File: config.mk
export PLATFORM = ihp-sg13g2
export DESIGN_NAME = answer_arbiter
export DESIGN_NICKNAME = d
export VERILOG_FILES = /design/src/rtl/answer_arbiter.sv
export SDC_FILE = /design/constraint.sdc
export NUM_CORES = 1
export LEC_CHECK = 0
export BUFFER_PORTS_ARGS = -buffer_cell sg13g2_buf_4
export CAP_MARGIN = 10
export CORE_ASPECT_RATIO = 1.75
export CORE_UTILIZATION = 35
export DETAILED_ROUTE_END_ITERATION = 8
export PLACE_DENSITY = 0.55
export SYNTH_ARGS = -nofsm -noshare
export SYNTH_HDL_FRONTEND = slang
export SYNTH_SLANG_ARGS = --single-unit
File: constraint.sdc
create_clock -name CLK -period 1.3 [get_ports CLK]
set_clock_uncertainty 0.15 [all_clocks]
set_input_delay 0.195 -clock CLK [delete_from_list [all_inputs] [get_ports CLK]]
set_output_delay 0.195 -clock CLK [all_outputs]
set_load 0.02 [all_outputs]
File: src/rtl/answer_arbiter.sv
// Two-player answer arbiter for the factorization duel: grants the judgement slot
// to the first correct answer, locks out wrong answerers and keeps both players' HP.
module answer_arbiter #(
  parameter int ANS_W      = 8,
  parameter int HP_INIT    = 3,
  parameter int WRONG_HOLD = 2
) (
  input  logic             CLK,
  input  logic             RST_N,
  input  logic [3:0]       STATE_IN,
  input  logic             NEW_GAME,
  input  logic [ANS_W-1:0] KEY_A,
  input  logic [ANS_W-1:0] KEY_B,
  input  logic             P1_VALID,
  input  logic             P2_VALID,
  input  logic [ANS_W-1:0] P1_ANS,
  input  logic [ANS_W-1:0] P2_ANS,
  output logic [1:0]       JUDG_OUT,
  output logic             WRONG_OUT,
  output logic [1:0]       HP_OUT,
  output logic [2:0]       DBG_STATE,
  output logic [2:0]       DBG_HP1,
  output logic [2:0]       DBG_HP2
);

  // Handshake: P*_VALID is a one-cycle pulse with no back-pressure; the answer is
  // taken on that edge only if the arbiter is OPEN/WPULSE and the player is unlocked.

  typedef enum logic [2:0] {
    S_IDLE    = 3'd0,
    S_OPEN    = 3'd1,
    S_CHECK   = 3'd2,
    S_WPULSE  = 3'd3,
    S_DECIDED = 3'd4,
    S_OVER    = 3'd5
  } state_t;

  localparam logic [3:0] ST_READY    = 4'b0010;
  localparam logic [3:0] ST_QUESTION = 4'b0011;
  localparam logic [3:0] ST_INPUT    = 4'b0100;
  localparam logic [2:0] HP_RST      = 3'(HP_INIT);
  localparam int         CNT_W       = (WRONG_HOLD > 1) ? $clog2(WRONG_HOLD) : 1;
  localparam logic [CNT_W-1:0] CNT_LAST = CNT_W'(WRONG_HOLD - 1);

  state_t           state_q;
  logic [ANS_W-1:0] p1_ans_q, p2_ans_q;
  logic             p1_vld_q, p2_vld_q;
  logic             p1_lock_q, p2_lock_q;
  logic [2:0]       hp1_q, hp2_q;
  logic [CNT_W-1:0] cnt_q;

  logic       p1_ok, p2_ok, p1_bad, p2_bad;
  logic       p1_take, p2_take;
  logic       lock1_d, lock2_d;
  logic [2:0] hp1_d, hp2_d;

  always_comb begin
    p1_ok   = p1_vld_q && ((p1_ans_q == KEY_A) || (p1_ans_q == KEY_B));
    p2_ok   = p2_vld_q && ((p2_ans_q == KEY_A) || (p2_ans_q == KEY_B));
    p1_bad  = p1_vld_q && !p1_ok;
    p2_bad  = p2_vld_q && !p2_ok;
    p1_take = P1_VALID && !p1_lock_q;
    p2_take = P2_VALID && !p2_lock_q;
    lock1_d = p1_lock_q | p1_bad;
    lock2_d = p2_lock_q | p2_bad;
    hp1_d   = (hp1_q == 3'd0) ? 3'd0 : hp1_q - 3'd1;
    hp2_d   = (hp2_q == 3'd0) ? 3'd0 : hp2_q - 3'd1;
  end

  always_ff @(posedge CLK or negedge RST_N) begin
    if (!RST_N) begin
      state_q   <= S_IDLE;
      p1_ans_q  <= '0;
      p2_ans_q  <= '0;
      p1_vld_q  <= 1'b0;
      p2_vld_q  <= 1'b0;
      p1_lock_q <= 1'b0;
      p2_lock_q <= 1'b0;
      hp1_q     <= HP_RST;
      hp2_q     <= HP_RST;
      cnt_q     <= '0;
      JUDG_OUT  <= 2'b00;
      WRONG_OUT <= 1'b0;
      HP_OUT    <= 2'b00;
    end else if (NEW_GAME) begin
      state_q   <= S_IDLE;
      p1_ans_q  <= '0;
      p2_ans_q  <= '0;
      p1_vld_q  <= 1'b0;
      p2_vld_q  <= 1'b0;
      p1_lock_q <= 1'b0;
      p2_lock_q <= 1'b0;
      hp1_q     <= HP_RST;
      hp2_q     <= HP_RST;
      cnt_q     <= '0;
      JUDG_OUT  <= 2'b00;
      WRONG_OUT <= 1'b0;
      HP_OUT    <= 2'b00;
    end else begin
      case (state_q)
        S_IDLE: begin
          if (STATE_IN == ST_INPUT) state_q <= S_OPEN;
        end
        S_OPEN, S_WPULSE: begin
          if (STATE_IN != ST_INPUT) begin
            p1_vld_q  <= 1'b0;
            p2_vld_q  <= 1'b0;
            WRONG_OUT <= 1'b0;
            cnt_q     <= '0;
            state_q   <= S_IDLE;
          end else begin
            if (p1_take) begin
              p1_ans_q <= P1_ANS;
              p1_vld_q <= 1'b1;
            end
            if (p2_take) begin
              p2_ans_q <= P2_ANS;
              p2_vld_q <= 1'b1;
            end
            // Answers captured during the pulse wait in OPEN and go to CHECK from there.
            if (state_q == S_OPEN) begin
              if (p1_take || p2_take || p1_vld_q || p2_vld_q) state_q <= S_CHECK;
            end else if (cnt_q == CNT_LAST) begin
              WRONG_OUT <= 1'b0;
              cnt_q     <= '0;
              state_q   <= S_OPEN;
            end else begin
              cnt_q <= cnt_q + 1'b1;
            end
          end
        end
        S_CHECK: begin
          p1_vld_q <= 1'b0;
          p2_vld_q <= 1'b0;
          if (p1_ok && p2_ok) begin
            JUDG_OUT <= 2'b11;
            state_q  <= S_DECIDED;
          end else if (p1_ok) begin
            JUDG_OUT <= 2'b01;
            hp2_q    <= hp2_d;
            if (hp2_d == 3'd0) HP_OUT <= 2'b01;
            state_q  <= S_DECIDED;
          end else if (p2_ok) begin
            JUDG_OUT <= 2'b10;
            hp1_q    <= hp1_d;
            if (hp1_d == 3'd0) HP_OUT <= 2'b10;
            state_q  <= S_DECIDED;
          end else if (p1_bad || p2_bad) begin
            p1_lock_q <= lock1_d;
            p2_lock_q <= lock2_d;
            if (lock1_d && lock2_d) begin
              JUDG_OUT <= 2'b11;
              state_q  <= S_DECIDED;
            end else begin
              WRONG_OUT <= 1'b1;
              cnt_q     <= '0;
              state_q   <= S_WPULSE;
            end
          end else begin
            state_q <= S_OPEN;
          end
        end
        S_DECIDED: begin
          if (STATE_IN == ST_READY) begin
            JUDG_OUT  <= 2'b00;
            p1_lock_q <= 1'b0;
            p2_lock_q <= 1'b0;
            state_q   <= (HP_OUT != 2'b00) ? S_OVER : S_IDLE;
          end
        end
        S_OVER: begin
          if (STATE_IN == ST_READY) JUDG_OUT <= 2'b00;
        end
        default: state_q <= S_IDLE;
      endcase
      // A new question always frees both players, overriding any lock set above.
      if (STATE_IN == ST_QUESTION) begin
        p1_lock_q <= 1'b0;
        p2_lock_q <= 1'b0;
      end
    end
  end

  assign DBG_STATE = state_q;
  assign DBG_HP1   = hp1_q;
  assign DBG_HP2   = hp2_q;

endmodule

File: ihp-sg13g2_excerpts/config.mk
# Some lines of ihp-sg13g2/config.mk
# The design's config.mk overrides what is set with ?=.
export DONT_USE_CELLS += \
sg13g2_lgcp_1 \
sg13g2_sighold \
sg13g2_slgcp_1 \
sg13g2_dfrbp_2
export MIN_ROUTING_LAYER    ?= Metal2
export MAX_ROUTING_LAYER    ?= Metal5
File: ihp-sg13g2_excerpts/tech.lef
# Some lines of ihp-sg13g2/lef/sg13g2_tech.lef
LAYER Metal2
  TYPE ROUTING ;
  DIRECTION VERTICAL ;
  PITCH 0.48 ;
  WIDTH 0.20 ;
END Metal2
LAYER Metal3
  TYPE ROUTING ;
  DIRECTION HORIZONTAL ;
  PITCH 0.42 ;
  WIDTH 0.20 ;
END Metal3
LAYER Metal4
  TYPE ROUTING ;
  DIRECTION VERTICAL ;
  PITCH 0.48 ;
  WIDTH 0.20 ;
END Metal4
LAYER Metal5
  TYPE ROUTING ;
  DIRECTION HORIZONTAL ;
  PITCH 0.42 ;
  WIDTH 0.20 ;
END Metal5
# Some lines of ihp-sg13g2/lef/sg13g2_stdcell.lef
SITE CoreSite
  CLASS CORE ;
  SIZE 0.48 BY 3.78 ;
END CoreSite
File: ihp-sg13g2_excerpts/setRC.tcl
# Some lines of ihp-sg13g2/setRC.tcl
# kohm/um and pF/um, for estimates until the routed wires are extracted.
set_layer_rc -layer Metal2 -resistance 2.53519E-03 -capacitance 1.69121E-04
set_layer_rc -layer Metal3 -resistance 1.54329E-03 -capacitance 1.82832E-04
set_layer_rc -layer Metal4 -resistance 6.31424E-04 -capacitance 1.66454E-04
set_layer_rc -layer Metal5 -resistance 6.84051E-04 -capacitance 8.57431E-05
set_wire_rc -signal -resistance 2.07259E-03 -capacitance 1.73072E-04
set_wire_rc -clock -resistance 2.48603E-03 -capacitance 1.44812E-04
File: ihp-sg13g2_excerpts/cells.lib
/* Excerpt of the cell library that the flow read, with its values unchanged. Cells: for some kinds
   of gate, the type with the most total area after synthesis. Some cells of the worst setup path
   after layout are included. Some of that path's arcs have their delay table, with only the index
   points near the path's slews and loads. Of an arc's conditions, only those that set its delay on
   the path are kept. The other tables are samples, cut to their first index points. Everything else
   is left out. */
/* ihp-sg13g2/lib/sg13g2_stdcell_typ_1p20V_25C.lib */
library (sg13g2_stdcell_typ_1p20V_25C) {
  delay_model : table_lookup;
  capacitive_load_unit (1,pf);
  leakage_power_unit : "1pW";
  time_unit : "1ns";
  voltage_unit : "1V";
  input_threshold_pct_fall : 50;
  input_threshold_pct_rise : 50;
  nom_temperature : 25;
  nom_voltage : 1.2;
  output_threshold_pct_fall : 50;
  output_threshold_pct_rise : 50;
  slew_lower_threshold_pct_fall : 20;
  slew_lower_threshold_pct_rise : 20;
  slew_upper_threshold_pct_fall : 80;
  slew_upper_threshold_pct_rise : 80;
  operating_conditions (sg13g2_stdcell_typ_1p20V_25C) {
    process : 1;
    temperature : 25;
    voltage : 1.2;
  }
  lu_table_template (TIMING_DELAY_7x7ds1) {
    variable_1 : input_net_transition;
    variable_2 : total_output_net_capacitance;
  }
  power_lut_template (passive_POWER_7x1ds1) {
    variable_1 : input_transition_time;
  }
  cell (sg13g2_a22oi_1) {
    area : 10.8486;
    pin (Y) {
      direction : "output";
      function : "!((A1*A2)+(B1*B2))";
      timing () {
        related_pin : "B2";
        timing_sense : negative_unate;
        timing_type : combinational;
        when : "(A1 * !A2)";
        cell_fall (TIMING_DELAY_7x7ds1) {
          index_1 ("0.0966, 0.174, 0.3294");
          index_2 ("0.001, 0.0234, 0.039");
          values ( \
            "0.0598503, 0.170419, 0.23514", \
            "0.0741788, 0.206527, 0.275347", \
            "0.0935818, 0.263053, 0.343488" \
          );
        }
      }
    }
    pin (A1) {
      direction : "input";
      capacitance : 0.00310361;
    }
    pin (A2) {
      direction : "input";
      capacitance : 0.00309569;
    }
    pin (B1) {
      direction : "input";
      capacitance : 0.00303787;
    }
    pin (B2) {
      direction : "input";
      capacitance : 0.00301539;
    }
  }
  cell (sg13g2_buf_2) {
    area : 9.072;
    pin (X) {
      direction : "output";
      function : "A";
      timing () {
        related_pin : "A";
        timing_sense : positive_unate;
        timing_type : combinational;
        cell_fall (TIMING_DELAY_7x7ds1) {
          index_1 ("0.0966, 0.174, 0.3294");
          index_2 ("0.001, 0.0468, 0.078");
          values ( \
            "0.0973287, 0.160149, 0.195372", \
            "0.121182, 0.185907, 0.221283", \
            "0.154834, 0.224317, 0.259635" \
          );
        }
      }
    }
    pin (A) {
      direction : "input";
      capacitance : 0.00261926;
    }
  }
  cell (sg13g2_dfrbpq_1) {
    area : 48.9888;
    cell_leakage_power : 510.516;
    pin (Q) {
      direction : "output";
      function : "IQ";
      timing () {
        related_pin : "CLK";
        timing_sense : non_unate;
        timing_type : rising_edge;
        cell_fall (TIMING_DELAY_7x7ds1) {
          index_1 ("0.0186, 0.0966, 0.174");
          index_2 ("0.001, 0.0234, 0.039");
          values ( \
            "0.154285, 0.209118, 0.243731", \
            "0.191894, 0.246853, 0.281603", \
            "0.217177, 0.272107, 0.306819" \
          );
        }
      }
    }
    pin (CLK) {
      direction : "input";
      capacitance : 0.00276968;
      internal_power () {
        rise_power (passive_POWER_7x1ds1) {
          index_1 ("0.0186, 0.0966, 0.174");
          values ( \
            "0.0110468, 0.0106605, 0.0106869" \
          );
        }
      }
    }
    pin (D) {
      direction : "input";
      capacitance : 0.00141962;
    }
    pin (RESET_B) {
      direction : "input";
      capacitance : 0.00508666;
    }
    ff (IQ,IQN) {
      clear : "RESET_B'";
      clocked_on : "CLK";
      next_state : "D";
    }
  }
  cell (sg13g2_nand2_1) {
    area : 7.2576;
    cell_leakage_power : 81.2456;
    pin (Y) {
      direction : "output";
      function : "!(A*B)";
    }
    pin (A) {
      direction : "input";
      capacitance : 0.00288593;
    }
    pin (B) {
      direction : "input";
      capacitance : 0.00297812;
    }
  }
  cell (sg13g2_nand2b_2) {
    area : 14.5152;
    pin (Y) {
      direction : "output";
      function : "!(!A_N*B)";
      timing () {
        related_pin : "A_N";
        timing_sense : positive_unate;
        timing_type : combinational;
        cell_fall (TIMING_DELAY_7x7ds1) {
          index_1 ("0.0186, 0.0966, 0.174, 0.3294");
          index_2 ("0.001, 0.0468");
          values ( \
            "0.0842136, 0.188233", \
            "0.122387, 0.226631", \
            "0.148539, 0.254066", \
            "0.18721, 0.295218" \
          );
        }
      }
    }
    pin (A_N) {
      direction : "input";
      capacitance : 0.00219968;
    }
    pin (B) {
      direction : "input";
      capacitance : 0.00561566;
    }
  }
  cell (sg13g2_nor4_2) {
    area : 21.7728;
    pin (Y) {
      direction : "output";
      function : "!(A+B+C+D)";
      timing () {
        related_pin : "D";
        timing_sense : negative_unate;
        timing_type : combinational;
        cell_rise (TIMING_DELAY_7x7ds1) {
          index_1 ("0.0186, 0.0966");
          index_2 ("0.001, 0.0468");
          values ( \
            "0.0622659, 0.339914", \
            "0.0865372, 0.365531" \
          );
        }
      }
    }
    pin (A) {
      direction : "input";
      capacitance : 0.00575888;
    }
    pin (B) {
      direction : "input";
      capacitance : 0.00571716;
    }
    pin (C) {
      direction : "input";
      capacitance : 0.00567206;
    }
    pin (D) {
      direction : "input";
      capacitance : 0.00553397;
    }
  }
  cell (sg13g2_xor2_1) {
    area : 14.5152;
    cell_leakage_power : 184.817;
    pin (X) {
      direction : "output";
      function : "(A^B)";
      timing () {
        related_pin : "B";
        timing_sense : positive_unate;
        timing_type : combinational;
        when : "!A";
        cell_fall (TIMING_DELAY_7x7ds1) {
          index_1 ("0.0186, 0.0966, 0.174");
          index_2 ("0.001, 0.0234");
          values ( \
            "0.0809645, 0.141876", \
            "0.112178, 0.174534", \
            "0.133433, 0.197358" \
          );
        }
      }
    }
    pin (A) {
      direction : "input";
      capacitance : 0.00574527;
    }
    pin (B) {
      direction : "input";
      capacitance : 0.00513561;
    }
  }
}
# Word-level counts from Yosys, hierarchy flattened
# Index checks and enable logic that the tools add are counted.
[totals]
register_bits = 35
elab_cells = 197
[classes]
n_addsub = 3
eq_ne = 39
n_mux = 91
n_bitwise = 2
reduce_logical = 49
[ops]
columns = ["cell", "n"]
rows = [
  ["3-bit two-way mux", 24],
  ["8-bit two-way mux", 8],
  ["1-bit two-way mux", 37],
  ["4-bit inequality test (second input constant)", 9],
  ["8-bit equality test", 4],
  ["2-bit two-way mux", 14],
  ["3-bit inequality test (second input constant)", 7],
  ["3-bit logical NOT", 5],
  ["3-bit one-hot mux with 5 select lines", 1],
  ["2-bit nonzero test", 7],
  ["6-bit inequality test (second input constant)", 2],
  ["1-bit one-hot mux with 2 select lines", 6],
  ["3-bit nonzero test", 4],
  ["5-bit inequality test (second input constant)", 2],
  ["5-bit AND reduction", 2],
  ["3-bit AND reduction", 3],
  ["4-bit by 2-bit equality test with 1-bit output (second input constant)", 2],
  ["1-bit logical AND", 8],
  ["2-bit inequality test (second input constant)", 4],
  ["4-bit AND reduction", 2],
  ["8-bit AND reduction", 1],
  ["7-bit AND reduction", 1],
  ["3-bit by 2-bit equality test with 1-bit output (second input constant)", 2],
  ["3-bit equality test (second input constant)", 2],
  ["15 further kinds", 27],
]

# Logic depth before layout (Yosys ltp)
[depth]
word_depth = 14
depth_mapped = 7

# Worst setup path after synthesis
# OpenSTA, ideal clock, no wires.
[synth_path]
path_kind = "reg-to-reg"
from = "register state_q[0] (netlist: DBG_STATE[0])"
to = "register state_q[0] (netlist: DBG_STATE[0])"
arrival_ns = 1.110
required_time_ns = 1.032
path_slack_ns = -0.078
path_stages_with_launch = 7
cell_sequence = "dfrbpq_1 inv_2 nor4_2 and2_1 nand3_1 nor2b_2 mux2_1"
[synth_via]
elab_chain_len = 5
[synth_lines]
columns = ["item", "line_no", "source"]
rows = [
  ["from (decl)", "45", "state_t state_q;"],
  ["from (signal assigned)", "168", "state_q <= (HP_OUT != 2'b00) ? S_OVER : S_IDLE;"],
  ["3-bit by 1-bit equality test with 1-bit output", "100, 121", ""],
  ["3-bit two-way mux", "121", "if (state_q == S_OPEN) begin"],
  ["3-bit two-way mux", "105", "if (STATE_IN != ST_INPUT) begin"],
  ["3-bit one-hot mux with 5 select lines", "100", "case (state_q)"],
  ["3-bit two-way mux", "85", "end else if (NEW_GAME) begin"],
]
# Parallel ways exist; a longest one is shown, timed or not.
# A chain may end at the register's enable or synchronous reset.

# Worst setup path in the final report
[layout_path]
from = "register p2_ans_q[5]"
to = "register hp1_q[2] (netlist: DBG_HP1[2])"
[layout_via]
elab_chain_len = 6
[layout_lines]
columns = ["item", "line_no", "source"]
rows = [
  ["from (decl)", "46", "logic [ANS_W-1:0] p1_ans_q, p2_ans_q;"],
  ["from (signal assigned)", "74", "p2_ans_q <= '0;"],
  ["from (signal assigned)", "88", "p2_ans_q <= '0;"],
  ["from (signal assigned)", "117", "p2_ans_q <= P2_ANS;"],
  ["8-bit equality test", "59", "p2_ok = p2_vld_q && ((p2_ans_q == KEY_A) || (p2_ans_q == KEY_B));"],
  ["1-bit logical OR (*)", "59", ""],
  ["1-bit logical AND (*)", "59", ""],
  ["1-bit logical AND", "135", "if (p1_ok && p2_ok) begin"],
  ["2-bit inequality test (no source line)", "-", ""],
  ["4-bit AND reduction (no source line) (*)", "-", ""],
  ["to (signal assigned)", "145", "hp1_q <= hp1_d;"],
  ["to (decl)", "49", "logic [2:0] hp1_q, hp2_q;"],
]
# Mark *: on every way between the ends. The rest lies on a longest branch, timed or not.

# The excerpt's cells in the synthesized netlist
[synth_cells_by_type]
columns = ["cell", "n", "area_um2"]
rows = [
  ["dfrbpq_1", 35, 1714.6],
  ["xor2_1", 32, 464.5],
  ["nand2_1", 46, 333.8],
  ["nor4_2", 7, 152.4],
  ["a22oi_1", 4, 43.4],
  ["nand2b_2", 2, 29.0],
  ["buf_2", 1, 9.1],
  ["types not in the excerpt (25)", 146, 1395.3],
  ["total", 273, 4142.1],
]

# Worst setup path after layout, arc by arc
# Loads are pin plus wire capacitance. Wire resistance can move a delay away from a plain table lookup.
[layout_launch]
path_kind = "reg-to-reg"
launch_clk_at_ns = 0.1695
[layout_path_arcs]
columns = ["cell", "pins", "edge_in_out", "input_wire_delay_ns", "input_transition_ns", "fanout", "load_cap_pF", "cell_delay_ns", "t_out_ns"]
rows = [
  ["dfrbpq_1", "CLK -> Q", "rise -> fall", 0.0000, 0.0268, 3, 0.0262, 0.2188, 0.3883],
  ["xor2_1", "B -> X", "fall -> fall", 0.0007, 0.0860, 1, 0.0069, 0.1242, 0.5132],
  ["nor4_2", "B -> Y", "fall -> rise", 0.0001, 0.0727, 3, 0.0146, 0.2061, 0.7194],
  ["a22oi_1", "B2 -> Y", "rise -> fall", 0.0002, 0.1796, 2, 0.0121, 0.1408, 0.8604],
  ["nand2b_2", "A_N -> Y", "fall -> fall", 0.0002, 0.1184, 7, 0.0307, 0.1972, 1.0578],
  ["buf_2", "A -> X", "fall -> fall", 0.0007, 0.1138, 2, 0.0131, 0.1193, 1.1778],
  ["nor4_2", "D -> Y", "fall -> rise", 0.0000, 0.0349, 1, 0.0058, 0.0965, 1.2744],
  ["a21oi_1", "A1 -> Y", "rise -> fall", 0.0001, 0.1119, 1, 0.0034, 0.0839, 1.3584],
]
[layout_capture]
arrival_ns = 1.3584
required_time_ns = 1.1966
path_slack_ns = -0.1618

==> impl_results.html <==
<table>
<tr><th>Metric</th><th>Value</th></tr>
<tr><th colspan="2">Pwr</th></tr>
<tr><td>Combinational share of power</td><td>16.8%</td></tr>
<tr><td>Switching portion of total power</td><td>20.62%</td></tr>
<tr><td>Switch Pwr</td><td>0.6022 mW</td></tr>
<tr><td>Worst voltage drop across the vdd grid</td><td>6574 uV</td></tr>
<tr><td>Overall power consumption</td><td>2.920 mW</td></tr>
<tr><td>Total power divided by cell area</td><td>488.6 nW/um^2</td></tr>
<tr><td>Internal Pwr Total</td><td>2.318 mW</td></tr>
<tr><td>Power share of the sequential group</td><td>54.7%</td></tr>
<tr><td>Lkg Pwr</td><td>369.3 nW</td></tr>
<tr><td>Clock share of power</td><td>28.5%</td></tr>
<tr><th colspan="2">STA</th></tr>
<tr><td>Worst hold slack after final layout</td><td>0.04671 ns</td></tr>
<tr><td>Total setup violations reported at the end of the flow</td><td>17</td></tr>
<tr><td>Final hold vios</td><td>0</td></tr>
<tr><td>Final total negative setup slack</td><td>-1.951 ns</td></tr>
<tr><td>Pins over their fanout limit</td><td>0</td></tr>
<tr><td>Tightest Pin Transition</td><td>0.2487 ns</td></tr>
<tr><td>Unrepaired setup endpoints after global routing</td><td>true</td></tr>
<tr><td>Shortest period the worst path allows</td><td>1.462 ns</td></tr>
<tr><td>Final Worst Setup Slack</td><td>-0.1618 ns</td></tr>
<tr><td>Slew HR</td><td>90.08%</td></tr>
<tr><td>Max-slew violation total from the final report</td><td>0</td></tr>
<tr><td>Top achievable clock speed</td><td>0.6841 GHz</td></tr>
<tr><td>Fraction of the cycle the final worst path needs</td><td>112.4%</td></tr>
<tr><th colspan="2">Worst setup path</th></tr>
<tr><td>Required time reported for the critical path endpoint</td><td>1.20 ns</td></tr>
<tr><td>Reg2reg setup slack</td><td>-0.16 ns</td></tr>
<tr><td>Arrival time of the worst setup path</td><td>1.36 ns</td></tr>
<tr><td>Crit path launch</td><td>p2_ans_q[5]</td></tr>
<tr><td>Critical path class</td><td>reg2reg</td></tr>
<tr><td>Reg-to-reg critical path startpoint</td><td>p2_ans_q[5]</td></tr>
<tr><td>Nature of the critical path startpoint</td><td>register</td></tr>
<tr><td>Most common cell type on the critical path</td><td>nor4_2</td></tr>
<tr><td>Critical Path Sink Type</td><td>register</td></tr>
<tr><td>Depth of the most critical reg-to-reg path</td><td>7</td></tr>
<tr><td>Worst reg2reg path endpoint</td><td>DBG_HP1[2]</td></tr>
<tr><td>Critical-path cell with the highest stage delay</td><td>dfrbpq_1</td></tr>
<tr><td>Capture point of the worst path</td><td>DBG_HP1[2]</td></tr>
<tr><td>Stage delay of the slowest cell on the critical path</td><td>0.22 ns</td></tr>
<tr><td>Critical path, cell by cell</td><td>xor2_1, nor4_2, a22oi_1, nand2b_2, buf_2, nor4_2, a21oi_1</td></tr>
<tr><td>Crit Path Max Fanout</td><td>7</td></tr>
<tr><th colspan="2">Routing</th></tr>
<tr><td>Via density per instance</td><td>5.713</td></tr>
<tr><td>DRC Markers</td><td>0</td></tr>
<tr><td>Wirelength, routed</td><td>10,280 um</td></tr>
<tr><td>Metal2 wire length</td><td>6355 um</td></tr>
<tr><td>Post-detailed-route wirelength per cell</td><td>23.97 um</td></tr>
<tr><td>Length of routed Metal4 wiring</td><td>236 um</td></tr>
<tr><td>Count of TritonRoute iterations in the first routing pass</td><td>4</td></tr>
<tr><td>Post-detailed-route count of antenna-violating nets</td><td>0</td></tr>
<tr><td>Routed length on Metal3</td><td>3674 um</td></tr>
<tr><td>Count of vias placed by the detailed router</td><td>2,451</td></tr>
<tr><td>Number of violations reported at the end of detailed-routing iteration 0</td><td>101</td></tr>
<tr><th colspan="2">Die</th></tr>
<tr><td>Std cell rows</td><td>37</td></tr>
<tr><td>Initial Utilization</td><td>36.30%</td></tr>
<tr><td>Width of the chip</td><td>117.2 um</td></tr>
<tr><td>Die outline height</td><td>178.9 um</td></tr>
<tr><td>Die ar.</td><td>20,980 sq um</td></tr>
<tr><td>Standard cell core area</td><td>11,410 sq um</td></tr>
<tr><td>Number of top-level pins</td><td>55</td></tr>
<tr><td>Number of well taps</td><td>0</td></tr>
<tr><th colspan="2">Clock tree</th></tr>
<tr><td>TritonCTS Sinks</td><td>35</td></tr>
<tr><td>Root buffer selected by CTS</td><td>buf_8</td></tr>
<tr><td>Maximum count of clock buffers along a single path</td><td>2</td></tr>
<tr><td>Number of buffers created by CTS</td><td>9</td></tr>
<tr><td>Number of hold buffers added after cts</td><td>0</td></tr>
<tr><td>Clock insertion delay at the later pin of the skew report</td><td>0.17 ns</td></tr>
<tr><td>TritonCTS clock tree</td><td>done</td></tr>
<tr><td>Clock transition time at the flip-flop clock pins of the worst setup and hold paths</td><td>0.03 ns</td></tr>
<tr><td>H-tree depth reported by CTS</td><td>3</td></tr>
<tr><th colspan="2">Logic synthesis</th></tr>
<tr><td>Top post-synthesis cells by count</td><td>nand2_1 (46), dfrbpq_1 (35), o21ai_1 (32), xor2_1 (32)</td></tr>
<tr><td>Most instantiated library cell after synthesis</td><td>nand2_1</td></tr>
<tr><td>Cell type with the largest total area after synthesis</td><td>dfrbpq_1</td></tr>
<tr><td>Cell variety after synth</td><td>32</td></tr>
<tr><td>Gate count of the mapped netlist</td><td>273</td></tr>
<tr><td>Synthesized Nets</td><td>314</td></tr>
<tr><td>Share of the synthesized area in the top cell type</td><td>41.39%</td></tr>
<tr><td>Syn avg cell area</td><td>15.17 sq um</td></tr>
<tr><td>Sequential cell area fraction in the yosys report</td><td>41.39%</td></tr>
<tr><td>Top FF cell, synth</td><td>dfrbpq_1</td></tr>
<tr><td>Yosys warnings</td><td>1</td></tr>
<tr><td>Top cells by area, synth</td><td>dfrbpq_1 (41%), xor2_1 (11%), nand2_1 (8.1%)</td></tr>
<tr><td>Number of synthesized register bits</td><td>35</td></tr>
<tr><td>Post-synthesis instance area</td><td>4142 sq um</td></tr>
<tr><th colspan="2">Cells and area</th></tr>
<tr><td>Final #Nets</td><td>467</td></tr>
<tr><td>Area overhead of the layout relative to synthesis</td><td>44.28%</td></tr>
<tr><td>Ratio of cells with drive above 1 in the final layout</td><td>28.67%</td></tr>
<tr><td>End-of-flow core utilization</td><td>52.37%</td></tr>
<tr><td>Reg area</td><td>1742 sq um</td></tr>
<tr><td>Area of combinational cells with multiple inputs</td><td>2355 sq um</td></tr>
<tr><td>Finished Layout Cells</td><td>429</td></tr>
<tr><td>Antenna fix cells</td><td>0</td></tr>
<tr><td>Fill cell count</td><td>705</td></tr>
<tr><th colspan="2">Placement</th></tr>
<tr><td>Port buffer count</td><td>54</td></tr>
<tr><td>Number of cells after detailed placement</td><td>406</td></tr>
<tr><td>RD Place Congestion</td><td>0.4982</td></tr>
<tr><td>Detailed placer's ending HPWL</td><td>8491 um</td></tr>
<tr><th colspan="2">Outcome</th></tr>
<tr><td>Result of the run</td><td>finished with violations</td></tr>
<tr><td>Violations in the final reports</td><td>setup timing</td></tr>
<tr><th colspan="2">Global routing</th></tr>
<tr><td>Wire length of the first global-routing pass</td><td>15,980 um</td></tr>
<tr><td>Global Route Metal4 Usage</td><td>0.4848%</td></tr>
<tr><td>Via count of the first global-routing pass</td><td>2,474</td></tr>
<tr><td>Routing usage on Metal2</td><td>20.43%</td></tr>
<tr><td>GR Layer Usage Metal3</td><td>9.046%</td></tr>
<tr><td>Initial antenna violation count</td><td>0</td></tr>
<tr><td>Overall routing resource usage</td><td>7.068%</td></tr>
<tr><td>Most used routing layer</td><td>Metal2</td></tr>
<tr><td>Maximum number of pins on one net before global-route repair</td><td>9</td></tr>
<tr><td>GRT Residual Overflow</td><td>0</td></tr>
<tr><th colspan="2">Worst hold path</th></tr>
<tr><td>Class of the worst hold path</td><td>in2reg</td></tr>
<tr><th colspan="2">Flow run</th></tr>
<tr><td># Max-Cap Violations</td><td>0</td></tr>
</table>
power groups by stage:
stage          sequential (mW)  clock (mW)  combinational, mW
2_1_floorplan             1.60           0              0.234
3_3_place_gp              1.60           0              0.474
3_5_place_dp              1.60           0              0.477
4_1_cts                   1.59       0.848              0.482
5_1_grt                   1.61       0.887              0.539
6_report                  1.60       0.831              0.491
cells in the final DEF (no fill, tap or decap), types with 4 or more instances in the layout:
master and count:
xor2_1 32, nor4_2 11, nor2_2 4, and3_1 4, a221oi_1 6, nand2_1 46
nor2b_1 8, dfrbpq_2 15, buf_8 11, a22oi_1 4, buf_4 59, buf_2 10
nor3_1 7, nor2_1 8, nand4_1 6, a21oi_1 12, nand3_1 9, inv_1 17
buf_1 79, o21ai_1 32, dfrbpq_1 20, nand2b_1 5
area by class of cell:
cell class / count / area share, %
Inverter: 13 / 1.214
Multi-Input combinational cell: 217 / 39.40
Sequential cell: 35 / 29.14
Timing Repair Buffer: 150 / 26.23
Clock buffer: 9 / 3.552
Clock inverter: 5 / 0.4554
sequential cells by signal, summed over array words and instances, names as in the netlist, 2 cells and up:
name / cells
p1_ans_q: 8
JUDG_OUT: 2
HP_OUT: 2
DBG_STATE: 3
DBG_HP1: 3
DBG_HP2: 3
p2_ans_q: 8
worst min path at each step:
stage,from,to,slack [ns],depth (start not counted)
final,P1_ANS[0],p1_ans_q[0],0.05,3
after global routing,P1_ANS[5],p1_ans_q[5],0.04,3
after CTS,P2_ANS[6],p2_ans_q[6],0.04,3
after detailed placement,WRONG_OUT,WRONG_OUT,0.15,2
after global placement,WRONG_OUT,WRONG_OUT,0.15,2
after floorplan,RST_N,DBG_HP1[0],0.14,0
per-layer routing:
layer   part of all wire, %  vias up
Metal1                    -     1292
Metal2                   62     1111
Metal3                   36       46
Metal4                  2.3        2
Metal5                 0.17        -
per-stage QoR:
| stage | instance area [sq um] | setup slack [ns] |
|---|---|---|
| final | 5977 | -0.1618 |
| after global routing | 5977 | -0.2580 |
| after CTS | 5880 | -0.1512 |
| after detailed placement | 5570 | -0.2291 |
| after global placement | 5563 | -0.2079 |
| after floorplan | 4164 | -0.03367 |
critical path, delay by kind of cell (launching register included):
kind / cells / cell delay, ns
buffers and inverters: 1 / 0.12
flip-flops: 1 / 0.22
AND/OR/NAND/NOR: 3 / 0.51
XOR/XNOR: 1 / 0.12
AO/OA/AOI/OAI: 2 / 0.22
cells by family (layout without fill, tap and decap cells):
group | Yosys count | after routing | share of synthesized area (%)
compound gates | 58 | 58 | 14.14
simple gates | 125 | 125 | 29.00
buf+inv | 21 | 177 | 3.373
flops | 35 | 35 | 41.39
xor+xnor | 32 | 32 | 11.21
mux | 2 | 2 | 0.8761
what timing repair did:
item,in CTS,in global routing
pin swaps,29,26
resized for setup,13,19
setup buffers,2,7
endpoints found under the setup margin,17,33
No activity file was read; power rests on OpenSTA's default activity.
